==> src/rtl/parking_pkg.sv <==
// Shared constants and types for the parking-lot dot-matrix display path.
package parking_pkg;

    localparam int unsigned ROW_COUNT = 8;
    localparam int unsigned SCAN_W    = 3;
    localparam int unsigned DIGIT_W   = 4;
    localparam int unsigned DIGIT_MAX = 8;

    typedef logic [SCAN_W-1:0]  scan_t;
    typedef logic [DIGIT_W-1:0] digit_t;

    typedef enum logic {
        PhaseOff = 1'b0,
        PhaseOn  = 1'b1
    } blink_phase_e;

endpackage

==> src/rtl/scan_tick_gen.sv <==
// Row-rate divider: pulses row_tick once every TICK_DIV cycles while run is high.
module scan_tick_gen #(
    parameter int unsigned TICK_DIV = 1000
) (
    input  logic clk,
    input  logic rst_n,
    input  logic run,
    output logic row_tick
);

    localparam int unsigned DivW = (TICK_DIV > 1) ? $clog2(TICK_DIV) : 1;
    localparam logic [DivW-1:0] DivLast = DivW'(TICK_DIV - 1);

    logic [DivW-1:0] div_q, div_d;

    assign row_tick = run && (div_q == DivLast);

    always_comb begin
        div_d = div_q;
        if (!run) begin
            div_d = '0;
        end else if (row_tick) begin
            div_d = '0;
        end else begin
            div_d = div_q + 1'b1;
        end
    end

    always_ff @(posedge clk) begin
        if (!rst_n) begin
            div_q <= '0;
        end else begin
            div_q <= div_d;
        end
    end

endmodule

==> src/rtl/dot_matrix_scan_ctrl.sv <==
// Row scan, frame-synchronous digit update and blink control for the 8x8 dot-matrix block.
module dot_matrix_scan_ctrl
    import parking_pkg::*;
#(
    parameter int unsigned TICK_DIV     = 1000,
    parameter int unsigned BLINK_FRAMES = 64
) (
    input  logic               clk,
    input  logic               rst_n,
    input  logic               power,
    input  logic [DIGIT_W-1:0] digit_in,
    input  logic               digit_valid,
    output logic               digit_ready,
    input  logic               blink_en,
    output logic [SCAN_W-1:0]  scan_cnt,
    output logic [DIGIT_W-1:0] num,
    output logic               enable,
    output logic               frame_done
);

    localparam int unsigned BlinkW = (BLINK_FRAMES > 1) ? $clog2(BLINK_FRAMES) : 1;
    localparam logic [BlinkW-1:0] BlinkLast = BlinkW'(BLINK_FRAMES - 1);
    localparam scan_t LastRow = scan_t'(ROW_COUNT - 1);

    scan_t             scan_q, scan_d;
    digit_t            num_q, num_d;
    digit_t            pend_q, pend_d;
    logic              ready_q, ready_d;
    logic              enable_q, enable_d;
    logic              frame_done_q, frame_done_d;
    logic [BlinkW-1:0] blink_cnt_q, blink_cnt_d;
    blink_phase_e      phase_q, phase_d;
    logic              power_q;

    logic row_tick;
    logic frame_end;
    logic accept;
    logic blink_wrap;

    scan_tick_gen #(
        .TICK_DIV (TICK_DIV)
    ) u_tick (
        .clk      (clk),
        .rst_n    (rst_n),
        .run      (power),
        .row_tick (row_tick)
    );

    assign frame_end  = row_tick && (scan_q == LastRow);
    assign accept     = digit_valid && ready_q;
    assign blink_wrap = (blink_cnt_q == BlinkLast);

    // Scan, blink phase and enable next-state.
    always_comb begin
        scan_d       = scan_q;
        blink_cnt_d  = blink_cnt_q;
        phase_d      = phase_q;
        enable_d     = enable_q;
        frame_done_d = 1'b0;
        if (!power) begin
            scan_d      = '0;
            blink_cnt_d = '0;
            phase_d     = PhaseOn;
            enable_d    = 1'b0;
        end else begin
            if (row_tick) begin
                scan_d = scan_q + 1'b1;
            end
            if (frame_end) begin
                frame_done_d = 1'b1;
                blink_cnt_d  = blink_wrap ? '0 : blink_cnt_q + 1'b1;
                if (!blink_en) begin
                    phase_d = PhaseOn;
                end else if (blink_wrap) begin
                    phase_d = (phase_q == PhaseOn) ? PhaseOff : PhaseOn;
                end
                enable_d = !blink_en || (phase_d == PhaseOn);
            end else if (!power_q) begin
                enable_d = !blink_en || (phase_q == PhaseOn);
            end
        end
    end

    // Pending buffer: loads num only at a frame boundary; accept and load are exclusive
    // because accept requires an empty buffer.
    always_comb begin
        num_d   = num_q;
        pend_d  = pend_q;
        ready_d = ready_q;
        if (frame_end && !ready_q) begin
            num_d   = pend_q;
            ready_d = 1'b1;
        end
        if (accept) begin
            pend_d  = digit_in;
            ready_d = 1'b0;
        end
    end

    always_ff @(posedge clk) begin
        if (!rst_n) begin
            scan_q       <= '0;
            num_q        <= '0;
            pend_q       <= '0;
            ready_q      <= 1'b1;
            enable_q     <= 1'b0;
            frame_done_q <= 1'b0;
            blink_cnt_q  <= '0;
            phase_q      <= PhaseOn;
            power_q      <= 1'b0;
        end else begin
            scan_q       <= scan_d;
            num_q        <= num_d;
            pend_q       <= pend_d;
            ready_q      <= ready_d;
            enable_q     <= enable_d;
            frame_done_q <= frame_done_d;
            blink_cnt_q  <= blink_cnt_d;
            phase_q      <= phase_d;
            power_q      <= power;
        end
    end

    assign scan_cnt    = scan_q;
    assign num         = num_q;
    assign digit_ready = ready_q;
    assign enable      = enable_q;
    assign frame_done  = frame_done_q;

endmodule

==> config.mk <==
export PLATFORM = asap7
export DESIGN_NAME = dot_matrix_scan_ctrl
export DESIGN_NICKNAME = d
export VERILOG_FILES = /design/src/rtl/parking_pkg.sv /design/src/rtl/scan_tick_gen.sv /design/src/rtl/dot_matrix_scan_ctrl.sv
export SDC_FILE = /design/constraint.sdc
export NUM_CORES = 1
export LEC_CHECK = 0
export ABC_AREA = 1
export ABC_CLOCK_PERIOD_IN_PS = 840
export BUFFER_PORTS_ARGS = -buffer_cell BUFx2_ASAP7_75t_R
export CAP_MARGIN = 25
export CELL_PAD_IN_SITES_DETAIL_PLACEMENT = 1
export CELL_PAD_IN_SITES_GLOBAL_PLACEMENT = 2
export CORE_UTILIZATION = 41
export CORNER = WC
export DETAILED_ROUTE_END_ITERATION = 10
export PLACE_DENSITY_LB_ADDON = 0.1
export SLEW_MARGIN = 10
export SYNTH_ARGS = -nofsm -noshare
export SYNTH_HDL_FRONTEND = slang
export SYNTH_SLANG_ARGS = --single-unit
==> constraint.sdc <==
# times in ps, capacitances in fF
create_clock -name clk -period 840 [get_ports clk]
set_clock_uncertainty 15 [all_clocks]
set_input_delay 84 -clock clk [delete_from_list [all_inputs] [get_ports clk]]
set_output_delay 84 -clock clk [all_outputs]
set_load 5 [all_outputs]
==> results of run 1 <==
==> worst register-to-register path, stage delays in order, from the launching register on <==
cell and delay (ps):
DFFHQNx1 114, INVx2 29, NOR2x1 22, NAND2x1 24, NOR2x1 34, NAND3x2 71
INVx3 51, AO21x1 47, NOR2x1 16
==> where the power goes <==
group          switching (mW)  internal, mW
registers            0.000670        0.0359
clock network          0.0114       0.00812
logic                 0.00248       0.00164
==> layer usage <==
layer  global-route usage, %  wire [um]  vias to the layer above
M3                      11.5        190                       35
M7                         0          0                        -
M6                         0          0                        0
M5                      1.74         13                        0
M1                         -          -                      626
M4                      2.48         20                       14
M2                      12.1        160                      777
==> cell type report <==
cell class / count / area (sq um) / area share (%)
multi-input cells: 114 / 12.5 / 46.3
flip-flops and latches: 32 / 9.33 / 34.5
inverters: 35 / 1.66 / 6.14
well taps: 56 / 1.63 / 6.03
repair buffers: 18 / 1.31 / 4.85
clock buffers: 7 / 0.598 / 2.21
==> worst max path at each step <==
stage	to	slack [ps]	depth (start not counted)
2_1_floorplan	u_tick.div_q[9]$_SDFF_PP0_	466	7
3_3_place_gp	blink_cnt_q[1]$_SDFFE_PN0P_	405	8
3_5_place_dp	blink_cnt_q[1]$_SDFFE_PN0P_	396	8
4_1_cts	blink_cnt_q[1]$_SDFFE_PN0P_	389	8
5_1_grt	blink_cnt_q[1]$_SDFFE_PN0P_	373	8
6_report	blink_cnt_q[1]$_SDFFE_PN0P_	397	8
==> cell families (layout without fill, tap and decap cells) <==
kind of cell | count (synthesis) | in the layout | synth area share, %
and+or+nand+nor | 70 | 70 | 30.7
buffers and inverters | 43 | 60 | 9.81
AOI/OAI and AO/OA | 41 | 41 | 19.0
DFF | 32 | 32 | 38.5
xor gates and xnor gates | 3 | 3 | 1.99
==> stage by stage <==
stage	hold slack, ps	instances	setup slack (ps)	cell area [sq um]	utilization [%]
after detailed placement	79.5	255	396	26.5	46.0
after global routing	23.9	262	373	27.1	47.0
after CTS	28.1	262	389	27.1	47.0
final	30.3	262	397	27.1	47.0
after global placement	78.8	255	405	26.5	46.0
after floorplan	76.1	189	466	24.2	-
==> cells in the final DEF (no fill, tap or decap), types with 2 or more instances in the layout <==
cell and instances:
DFFHQNx1 32, INVx1 27, BUFx2 23, NAND2x1 22, NOR2x1 15, AOI21x1 13
OAI21x1 11, AND3x1 10, INVx2 7, NAND3x1 7, AO21x1 6, OA21x2 6
AND2x2 5, NOR2x2 4, OA211x2 4, NOR3x1 3, XOR2x2 3, NAND2x2 2
BUFx4f 2
==> Yosys cell counts, drive strengths merged <==
cell / n
AND2: 5
AND3: 10
AO21: 6
AOI21: 13
AOI221: 1
BUF: 8
DFFHQN: 32
INV: 35
NAND2: 24
NAND3: 8
NOR2: 19
NOR3: 3
OA21: 6
OA211: 4
OAI21: 11
OR5: 1
XOR2: 3
==> flip-flops by register name, indices dropped and copies added, names as in the netlist <==
| name | cells |
|---|---|
| frame_done | 1 |
| num | 4 |
| digit_ready | 1 |
| scan_cnt | 3 |
| blink_cnt_q | 6 |
| u_tick.div_q | 10 |
| pend_q | 4 |
| phase_q | 1 |
| power_q | 1 |
| enable | 1 |
==> impl_metrics.yaml, run 1 <==
status:
  status: "complete, no violations"
grt:
  grt_start_max_net_pins: 16
  grt_pass1_vias: 1531
  grt_pass1_wl_um: 662
  gr-total-overflow: 0
  track_usage_pct: 5.73
routing:
  via_per_inst: 5.54
  dr.first_iter.drc_count: 14
  dr.pass1.iters: 3
  drc_errors: 0
  ant_nets: 0
  wire_per_inst_um: 1.47
  wl_um: 385
  vias: 1452
worst_hold_path:
  hold_path_end: "enable$_SDFFE_PN0P_"
  min_path_cells: 3
  hold_path_startpoint: "blink_en"
  hold_path_class: "in -> reg"
setup_path:
  crit_slowest_cell: "DFFHQNx1"
  rrSetupSlack_ps: 397
  ff2ff_path_depth: 8
  worstSetupPathType: "reg -> reg"
  crit_start: "u_tick.div_q[4]$_SDFF_PP0_"
  cp_max_fo: 15
  critPathCaptureType: "flip-flop"
  startpoint_type: "flip-flop"
  critPathMaxStageDelay_ps: 114
  critPathMostFrequentCell: "NOR2x1"
  path_delay_family: "simple AND/OR/NAND/NOR gates"
  worstPathRequired_ps: 878
  timing.rr.end: "blink_cnt_q[1]$_SDFFE_PN0P_"
  path_cells: "INVx2 > NOR2x1 > NAND2x1 > NOR2x1 > NAND3x2 > INVx3 > AO21x1 > NOR2x1"
  crit_arrival_ps: 480
  path_buf_inv: 2
  reg2reg_from: "u_tick.div_q[4]$_SDFF_PP0_"
die:
  num_io_pins: 19
  initial_core_util_pct: 42.1
  coreArea_sq_um: 57.6
  die_x_um: 9.69
  rows: 28
  die_h_um: 9.69
  dieArea_sq_um: 93.8
layout:
  drive_gt1_share_pct: 28.2
  num_antenna_cells: 0
  final.fill_count: 401
  area_delta_synth_final_pct: 11.7
  fin_nets: 215
sta:
  period_share_pct: 52.7
  finalHoldViolCount: 0
  fin_crit_ps: 443
  grt_setup_unrepaired: "false"
  setup_viol: 0
  slew_violations: 0
  slew_headroom_pct: 58.8
  finalSetupTns_ps: 0
  worst_pin_slew_ps: 132
  max_freq_mhz: 2260
placement:
  post-dp-hpwl_um: 305
  gp_congestion: 0.513
  portBuffers: 18
yosys:
  yosys_warnings: 1
  syn-cell-area_sq_um: 24.2
  yosysTopAreaCell: "DFFHQNx1"
  synth_top_area_share_pct: 38.5
  yosysSeqAreaShare_pct: 38.5
  synth.ff_latch_count: 32
  synth.area.top_cells: "DFFHQNx1 39%, NAND2x1 7.9%, AOI21x1 6.3%, NOR2x1 5.4%, OAI21x1 5.3%"
  synth_fp_nets: 198
  syn_inst: 189
  avgSynthCellArea_sq_um: 0.128
  synthDistinctLibCells: 25
clock_tree:
  cts-buffers-inserted: 5
  cts_buffer_depth: 2
  clkTransAtPathRegs_ps: 46
  cts_resized: 0
  cts_sinks: 32
  cts_setup_buffers: 0
  postCtsHoldBufs: 0
  cts_root_buffer: "BUFx2"
  clk_latency_ps: 74
  htree_levels: 2
  cts_tree: "built"
pwr:
  p_leak_nw: 298
  max-vdd-ir-drop_v: 0.000490
  power_density_nw_per_um2: 2240
  power_mw: 0.0606
flow_run:
  cap_violations: 0
Note: power is estimated with default switching activity, not from simulation.
==> run 2, diff against run 1 <==
--- a/config.mk
+++ b/config.mk
@@ -6,12 +6,12 @@
 export NUM_CORES = 1
 export LEC_CHECK = 0
 export ABC_AREA = 1
-export ABC_CLOCK_PERIOD_IN_PS = 840
+export ABC_CLOCK_PERIOD_IN_PS = 370
 export BUFFER_PORTS_ARGS = -buffer_cell BUFx2_ASAP7_75t_R
 export CAP_MARGIN = 25
 export CELL_PAD_IN_SITES_DETAIL_PLACEMENT = 1
 export CELL_PAD_IN_SITES_GLOBAL_PLACEMENT = 2
-export CORE_UTILIZATION = 41
+export CORE_UTILIZATION = 35
 export CORNER = WC
 export DETAILED_ROUTE_END_ITERATION = 10
 export PLACE_DENSITY_LB_ADDON = 0.1
==> constraint.sdc (replaced) <==
# times in ps, capacitances in fF
create_clock -name clk -period 370 [get_ports clk]
set_clock_uncertainty 15 [all_clocks]
set_input_delay 37 -clock clk [delete_from_list [all_inputs] [get_ports clk]]
set_output_delay 37 -clock clk [all_outputs]
set_load 5 [all_outputs]
==> impl_metrics.yaml, run 2 (synthesis gave the netlist of run 1 again) <==
status:
  status: "finished with violations"
  violations: "setup timing"
sta:
  setup_viol: 2
  finalSetupTns_ps: -2.57
  grt_setup_unrepaired: "true"
  fin_crit_ps: 371
  slew_violations: 0
  holdWs_ps: 2.71
  finalHoldViolCount: 0
  period_share_pct: 100
  slew_headroom_pct: 66.5
  worst_pin_slew_ps: 107
  max_freq_mhz: 2690
  setup_slack_ps: -1.39
setup_path:
  worstSetupPathType: "reg -> reg"
  reg2reg_from: "u_tick.div_q[1]$_SDFF_PP0_"
  cp_max_fo: 5
  ff2ff_path_depth: 8
  critPathCaptureType: "flip-flop"
  timing.rr.end: "blink_cnt_q[4]$_SDFFE_PN0P_"
  rrSetupSlack_ps: -1
  startpoint_type: "flip-flop"
  worstPathRequired_ps: 407
  crit_arrival_ps: 409
die:
  coreArea_sq_um: 66.9
  dieArea_sq_um: 107
  rows: 30
  initial_core_util_pct: 36.2
  die_h_um: 10.3
  num_io_pins: 19
  die_x_um: 10.3
grt:
  grt_pass1_vias: 1755
  grt_start_max_net_pins: 11
  gr-total-overflow: 0
  grt_pass1_wl_um: 743
  track_usage_pct: 5.32
layout:
  fin_nets: 261
  regMostFlops: "u_tick.div_q"
  final_core_util_pct: 48.0
  final_cell_mix: "57 x BUFx2, 32 x DFFHQNx1, 27 x INVx1"
  drive_gt1_share_pct: 44.3
  num_antenna_cells: 0
  area_delta_synth_final_pct: 32.6
  final.fill_count: 458
  final_common_cell: "BUFx2"
  largest_register_ffs: 10
  stdcell_area_sq_um: 32.1
  top_regs: "u_tick.div_q (10), blink_cnt_q (6)"
clock_tree:
  cts_tree: "built"
  clk_latency_ps: 77
  clkTransAtPathRegs_ps: 54
  cts_sinks: 32
  cts-buffers-inserted: 5
  cts_root_buffer: "BUFx2"
  cts_buffer_depth: 2
  htree_levels: 2
flow_run:
  cap_violations: 0
routing:
  drc_errors: 0
  dr.first_iter.drc_count: 10
  wire_per_inst_um: 1.39
  via_per_inst: 5.21
  vias: 1630
  wl_um: 436
  ant_nets: 0
  dr.pass1.iters: 2
worst_hold_path:
  hold_path_class: "in -> reg"
  hold_path_startpoint: "rst_n"
  min_path_cells: 3
  hold_path_end: "num[0]$_SDFFE_PN0P_"
placement:
  portBuffers: 18
  place_ws_ps: -1.11
  post-dp-hpwl_um: 330
  detailed_place.area_sq_um: 28.5
  gp_congestion: 0.524
pwr:
  p_leak_nw: 423
  power_density_nw_per_um2: 4540
  max-vdd-ir-drop_v: 0.00120
## run 2: cell count changes in the layout (fill, tap and decap cells not counted), moves of 2 or more
| cell | previous run | this run |
|---|---|---|
| NOR2x1 | 15 | 13 |
| NAND2x1 | 22 | 19 |
| NAND3x1 | 7 | 5 |
| BUFx3 | 0 | 3 |
| NAND2x2 | 2 | 5 |
| BUFx2 | 23 | 57 |
| NOR2x2 | 4 | 6 |
| BUFx6f | 0 | 7 |
| NAND3x2 | 1 | 3 |
## run 2: layer usage
| metal | share of wire (%) | routed length [um] | vias up | GRT usage, % |
|---|---|---|---|---|
| M1 | - | - | 717 | - |
| M4 | 4.1 | 18 | 14 | 1.98 |
| M7 | 0 | 0 | - | 0 |
| M6 | 0 | 0 | 0 | 0 |
| M2 | 39 | 171 | 863 | 10.3 |
| M5 | 2.8 | 12 | 0 | 1.75 |
| M3 | 53 | 233 | 36 | 11.6 |
## run 2: worst max-delay path, cell delays in order, from the launching register on
cell and delay, ps:
DFFHQNx1 105, NOR2x2 28, NAND2x2 22, NOR2x2 28
NAND3x2 27, BUFx6f 32, BUFx4f 30, AO21x1 37
AOI21x1 19
## run 2: worst max path at each step
stage                                    start                     endpoint  slack [ps]
finish              u_tick.div_q[1]$_SDFF_PP0_  blink_cnt_q[4]$_SDFFE_PN0P_          -1
global placement    u_tick.div_q[4]$_SDFF_PP0_          num[1]$_SDFFE_PN0P_           6
CTS                 u_tick.div_q[1]$_SDFF_PP0_   u_tick.div_q[8]$_SDFF_PP0_        -0.9
floorplan           u_tick.div_q[4]$_SDFF_PP0_  blink_cnt_q[1]$_SDFFE_PN0P_          -3
detailed placement  u_tick.div_q[4]$_SDFF_PP0_  blink_cnt_q[4]$_SDFFE_PN0P_          -1
global route        u_tick.div_q[1]$_SDFF_PP0_   u_tick.div_q[8]$_SDFF_PP0_         -14
## run 2: power by group
group	leakage [nW]	total [mW]	switching, mW	internal (mW)
sequential	83.9	0.0826	0.000976	0.0815
clock	11.0	0.0509	0.0283	0.0226
combinational	328	0.0124	0.00698	0.00513
## run 2: layout make-up
type | instances | area (sq um) | area share, %
clock buffer | 7 | 0.642 | 2.00
clock inverter | 1 | 0.0729 | 0.227
inverter | 35 | 1.71 | 5.31
multi-input combinational | 114 | 13.1 | 40.9
sequential | 32 | 9.33 | 29.0
tap | 60 | 1.75 | 5.44
timing repair buffer | 64 | 5.50 | 17.1
## run 2: through the flow
| step | instances | power (mW) |
|---|---|---|
| after floorplan | 189 | 0.0947 |
| after global placement | 280 | 0.0967 |
| after detailed placement | 280 | 0.0968 |
| after CTS | 308 | 0.146 |
| after global routing | 313 | 0.150 |
| final | 313 | 0.146 |
## run 2: repair_timing
| item | 4_1_cts | 5_1_grt |
|---|---|---|
| endpoints found under the hold margin | 6 | 1 |
| endpoints found under the setup margin | 15 | 19 |
| gates resized for setup | 8 | 11 |
| pin swaps | 8 | 11 |
| hold buffers | 7 | 1 |
| setup buffers | 13 | 4 |
==> run 3, diff against run 2 <==
--- a/config.mk
+++ b/config.mk
@@ -9,12 +9,10 @@
 export ABC_CLOCK_PERIOD_IN_PS = 370
 export BUFFER_PORTS_ARGS = -buffer_cell BUFx2_ASAP7_75t_R
 export CAP_MARGIN = 25
-export CELL_PAD_IN_SITES_DETAIL_PLACEMENT = 1
-export CELL_PAD_IN_SITES_GLOBAL_PLACEMENT = 2
-export CORE_UTILIZATION = 35
+export CORE_UTILIZATION = 53
 export CORNER = WC
 export DETAILED_ROUTE_END_ITERATION = 10
-export PLACE_DENSITY_LB_ADDON = 0.1
+export PLACE_DENSITY = 0.77
 export SLEW_MARGIN = 10
 export SYNTH_ARGS = -nofsm -noshare
 export SYNTH_HDL_FRONTEND = slang
==> impl_metrics.yaml, run 3 (synthesis gave the netlist of run 1 again) <==
placement:
  detailed_place.area_sq_um: 27.5
  post-dp-hpwl_um: 289
  gp_congestion: 0.503
  portBuffers: 18
  place_inst: 261
clock_tree:
  cts_tree: "built"
  clk_latency_ps: 78
  clkTransAtPathRegs_ps: 46
  cts_root_buffer: "BUFx2"
  cts_sinks: 32
  cts_buffer_depth: 2
  htree_levels: 2
  cts-buffers-inserted: 5
setup_path:
  crit_arrival_ps: 414
  startpoint_type: "flip-flop"
  path_delay_family: "simple AND/OR/NAND/NOR gates"
  worstSetupPathType: "reg -> reg"
  crit_start: "u_tick.div_q[1]$_SDFF_PP0_"
  crit_slowest_cell: "DFFHQNx1"
  cp_max_fo: 7
  critPathMaxStageDelay_ps: 98
  path_buf_inv: 1
  worstPathRequired_ps: 410
  critPathMostFrequentCell: "NOR2x2"
  reg2reg_from: "u_tick.div_q[1]$_SDFF_PP0_"
  path_cells: "NOR2x2 > NAND2x2 > NOR2x2 > INVx2 > NOR2x2 > NOR2x2 > OAI21x1 > AOI21x1"
  critPathCaptureType: "flip-flop"
die:
  die_h_um: 8.76
  num_io_pins: 19
  initial_core_util_pct: 55.8
  coreArea_sq_um: 43.4
  dieArea_sq_um: 76.8
  rows: 24
  die_x_um: 8.76
routing:
  dr.first_iter.drc_count: 16
  drc_errors: 0
  via_per_inst: 5.68
  wl_um: 378
  wire_per_inst_um: 1.31
  ant_nets: 0
  dr.pass1.iters: 2
  vias: 1641
pwr:
  p_seq_share_pct: 53.3
  p_int_mw: 0.119
  p_sw_share_pct: 23.1
  power_density_nw_per_um2: 5060
  max-vdd-ir-drop_v: 0.00114
  power.switching_mw: 0.0358
  p_leak_nw: 377
  power_frac_comb_pct: 8.1
  pwr-share-clk_pct: 38.5
grt:
  gr-total-overflow: 0
  m3_usage_pct: 13.5
  grt_pass1_wl_um: 635
  grt_util_m4_pct: 2.90
  grt_start_max_net_pins: 12
  top_usage_layer: "M3"
  track_usage_pct: 6.50
  grt_pass1_vias: 1628
  use_m2_pct: 12.3
layout:
  num_antenna_cells: 0
  drive_gt1_share_pct: 41.5
  regMostFlops: "u_tick.div_q"
  largest_register_ffs: 10
  fin_nets: 249
  area_delta_synth_final_pct: 26.5
  top_regs: "u_tick.div_q (10), blink_cnt_q (6)"
  final_cell_count_no_fill: 289
  stdcell_area_sq_um: 30.6
  regArea_sq_um: 9.33
  final_common_cell: "BUFx2"
  final.fill_count: 212
  multi_input_area_sq_um: 13.2
  final_core_util_pct: 70.6
  final_cell_mix: "53 x BUFx2, 32 x DFFHQNx1, 27 x INVx1"
sta:
  holdWs_ps: 6.23
  max_freq_mhz: 2670
  setup_viol: 3
  finalHoldViolCount: 0
  setup_slack_ps: -4.86
  period_share_pct: 101
  grt_setup_unrepaired: "true"
  worst_pin_slew_ps: 107
  slew_violations: 0
  fin_crit_ps: 375
  slew_headroom_pct: 66.5
worst_hold_path:
  hold_path_startpoint: "blink_en"
  hold_path_class: "in -> reg"
flow_run:
  cap_violations: 0
status:
  status: "finished with violations"
  violations: "setup timing"
## run 3: cell count changes in the layout (fill, tap and decap cells not counted), sizes merged
| cell | change |
|---|---|
| BUF | -11 |
| INV | -1 |
## run 3: worst paths after layout
| kind | to | slack (ps) | depth (start not counted) |
|---|---|---|---|
| worst max-delay path | u_tick.div_q[8]$_SDFF_PP0_ | -5 | 8 |
| worst min-delay path | enable$_SDFFE_PN0P_ | 6 | 4 |
| worst max register to register | u_tick.div_q[8]$_SDFF_PP0_ | -5 | 8 |
| worst min register to register | num[1]$_SDFFE_PN0P_ | 82 | 3 |
## run 3: power groups by stage
stage	combinational (mW)	clock (mW)	sequential, mW
global route	0.0133	0.0626	0.0827
global placement	0.0103	0	0.0860
floorplan	0.00877	0	0.0860
finish	0.0126	0.0597	0.0826
CTS	0.0118	0.0602	0.0826
detailed placement	0.0105	0	0.0861
## run 3: layout make-up
class	count	share of cell area, %
repair buffers	52	13.5
clock buffers	8	2.90
multi-input cells	114	43.1
flip-flops and latches	32	30.4
well taps	48	4.57
inverters	35	5.42
## run 3: stage by stage
stage	TNS [ps]	setup slack (ps)	total power, mW
global route	-205	-20.8	0.159
CTS	-12.2	-7.10	0.155
floorplan	-2.99	-2.99	0.0947
finish	-8.30	-4.86	0.155
detailed placement	-24.2	-5.42	0.0966
global placement	0	4.37	0.0963
## run 3: timing repair
action | 4_1_cts | 5_1_grt
resized for setup | 0 | 8
setup buffers | 3 | 8
hold buffers | 8 | 0
pin swaps | 2 | 8
setup endpoints to repair | 10 | 18
gates cloned | 0 | 1
hold endpoints to repair | 9 | 0
## run 3: worst reg2reg max path, stage by stage, from the launching register on
cell and delay [ps]:
DFFHQNx1 98, NOR2x2 31, NAND2x2 31, NOR2x2 34
INVx2 21, NOR2x2 32, NOR2x2 41, OAI21x1 29
AOI21x1 21
## run 3: layer usage
metal / vias to the layer above / wire [um] / part of all wire (%)
M2: 874 / 144 / 38
M5: 0 / 17 / 4.5
M7: - / 0 / 0
M1: 691 / - / -
M6: 0 / 0 / 0
M3: 55 / 194 / 51
M4: 21 / 22 / 5.8
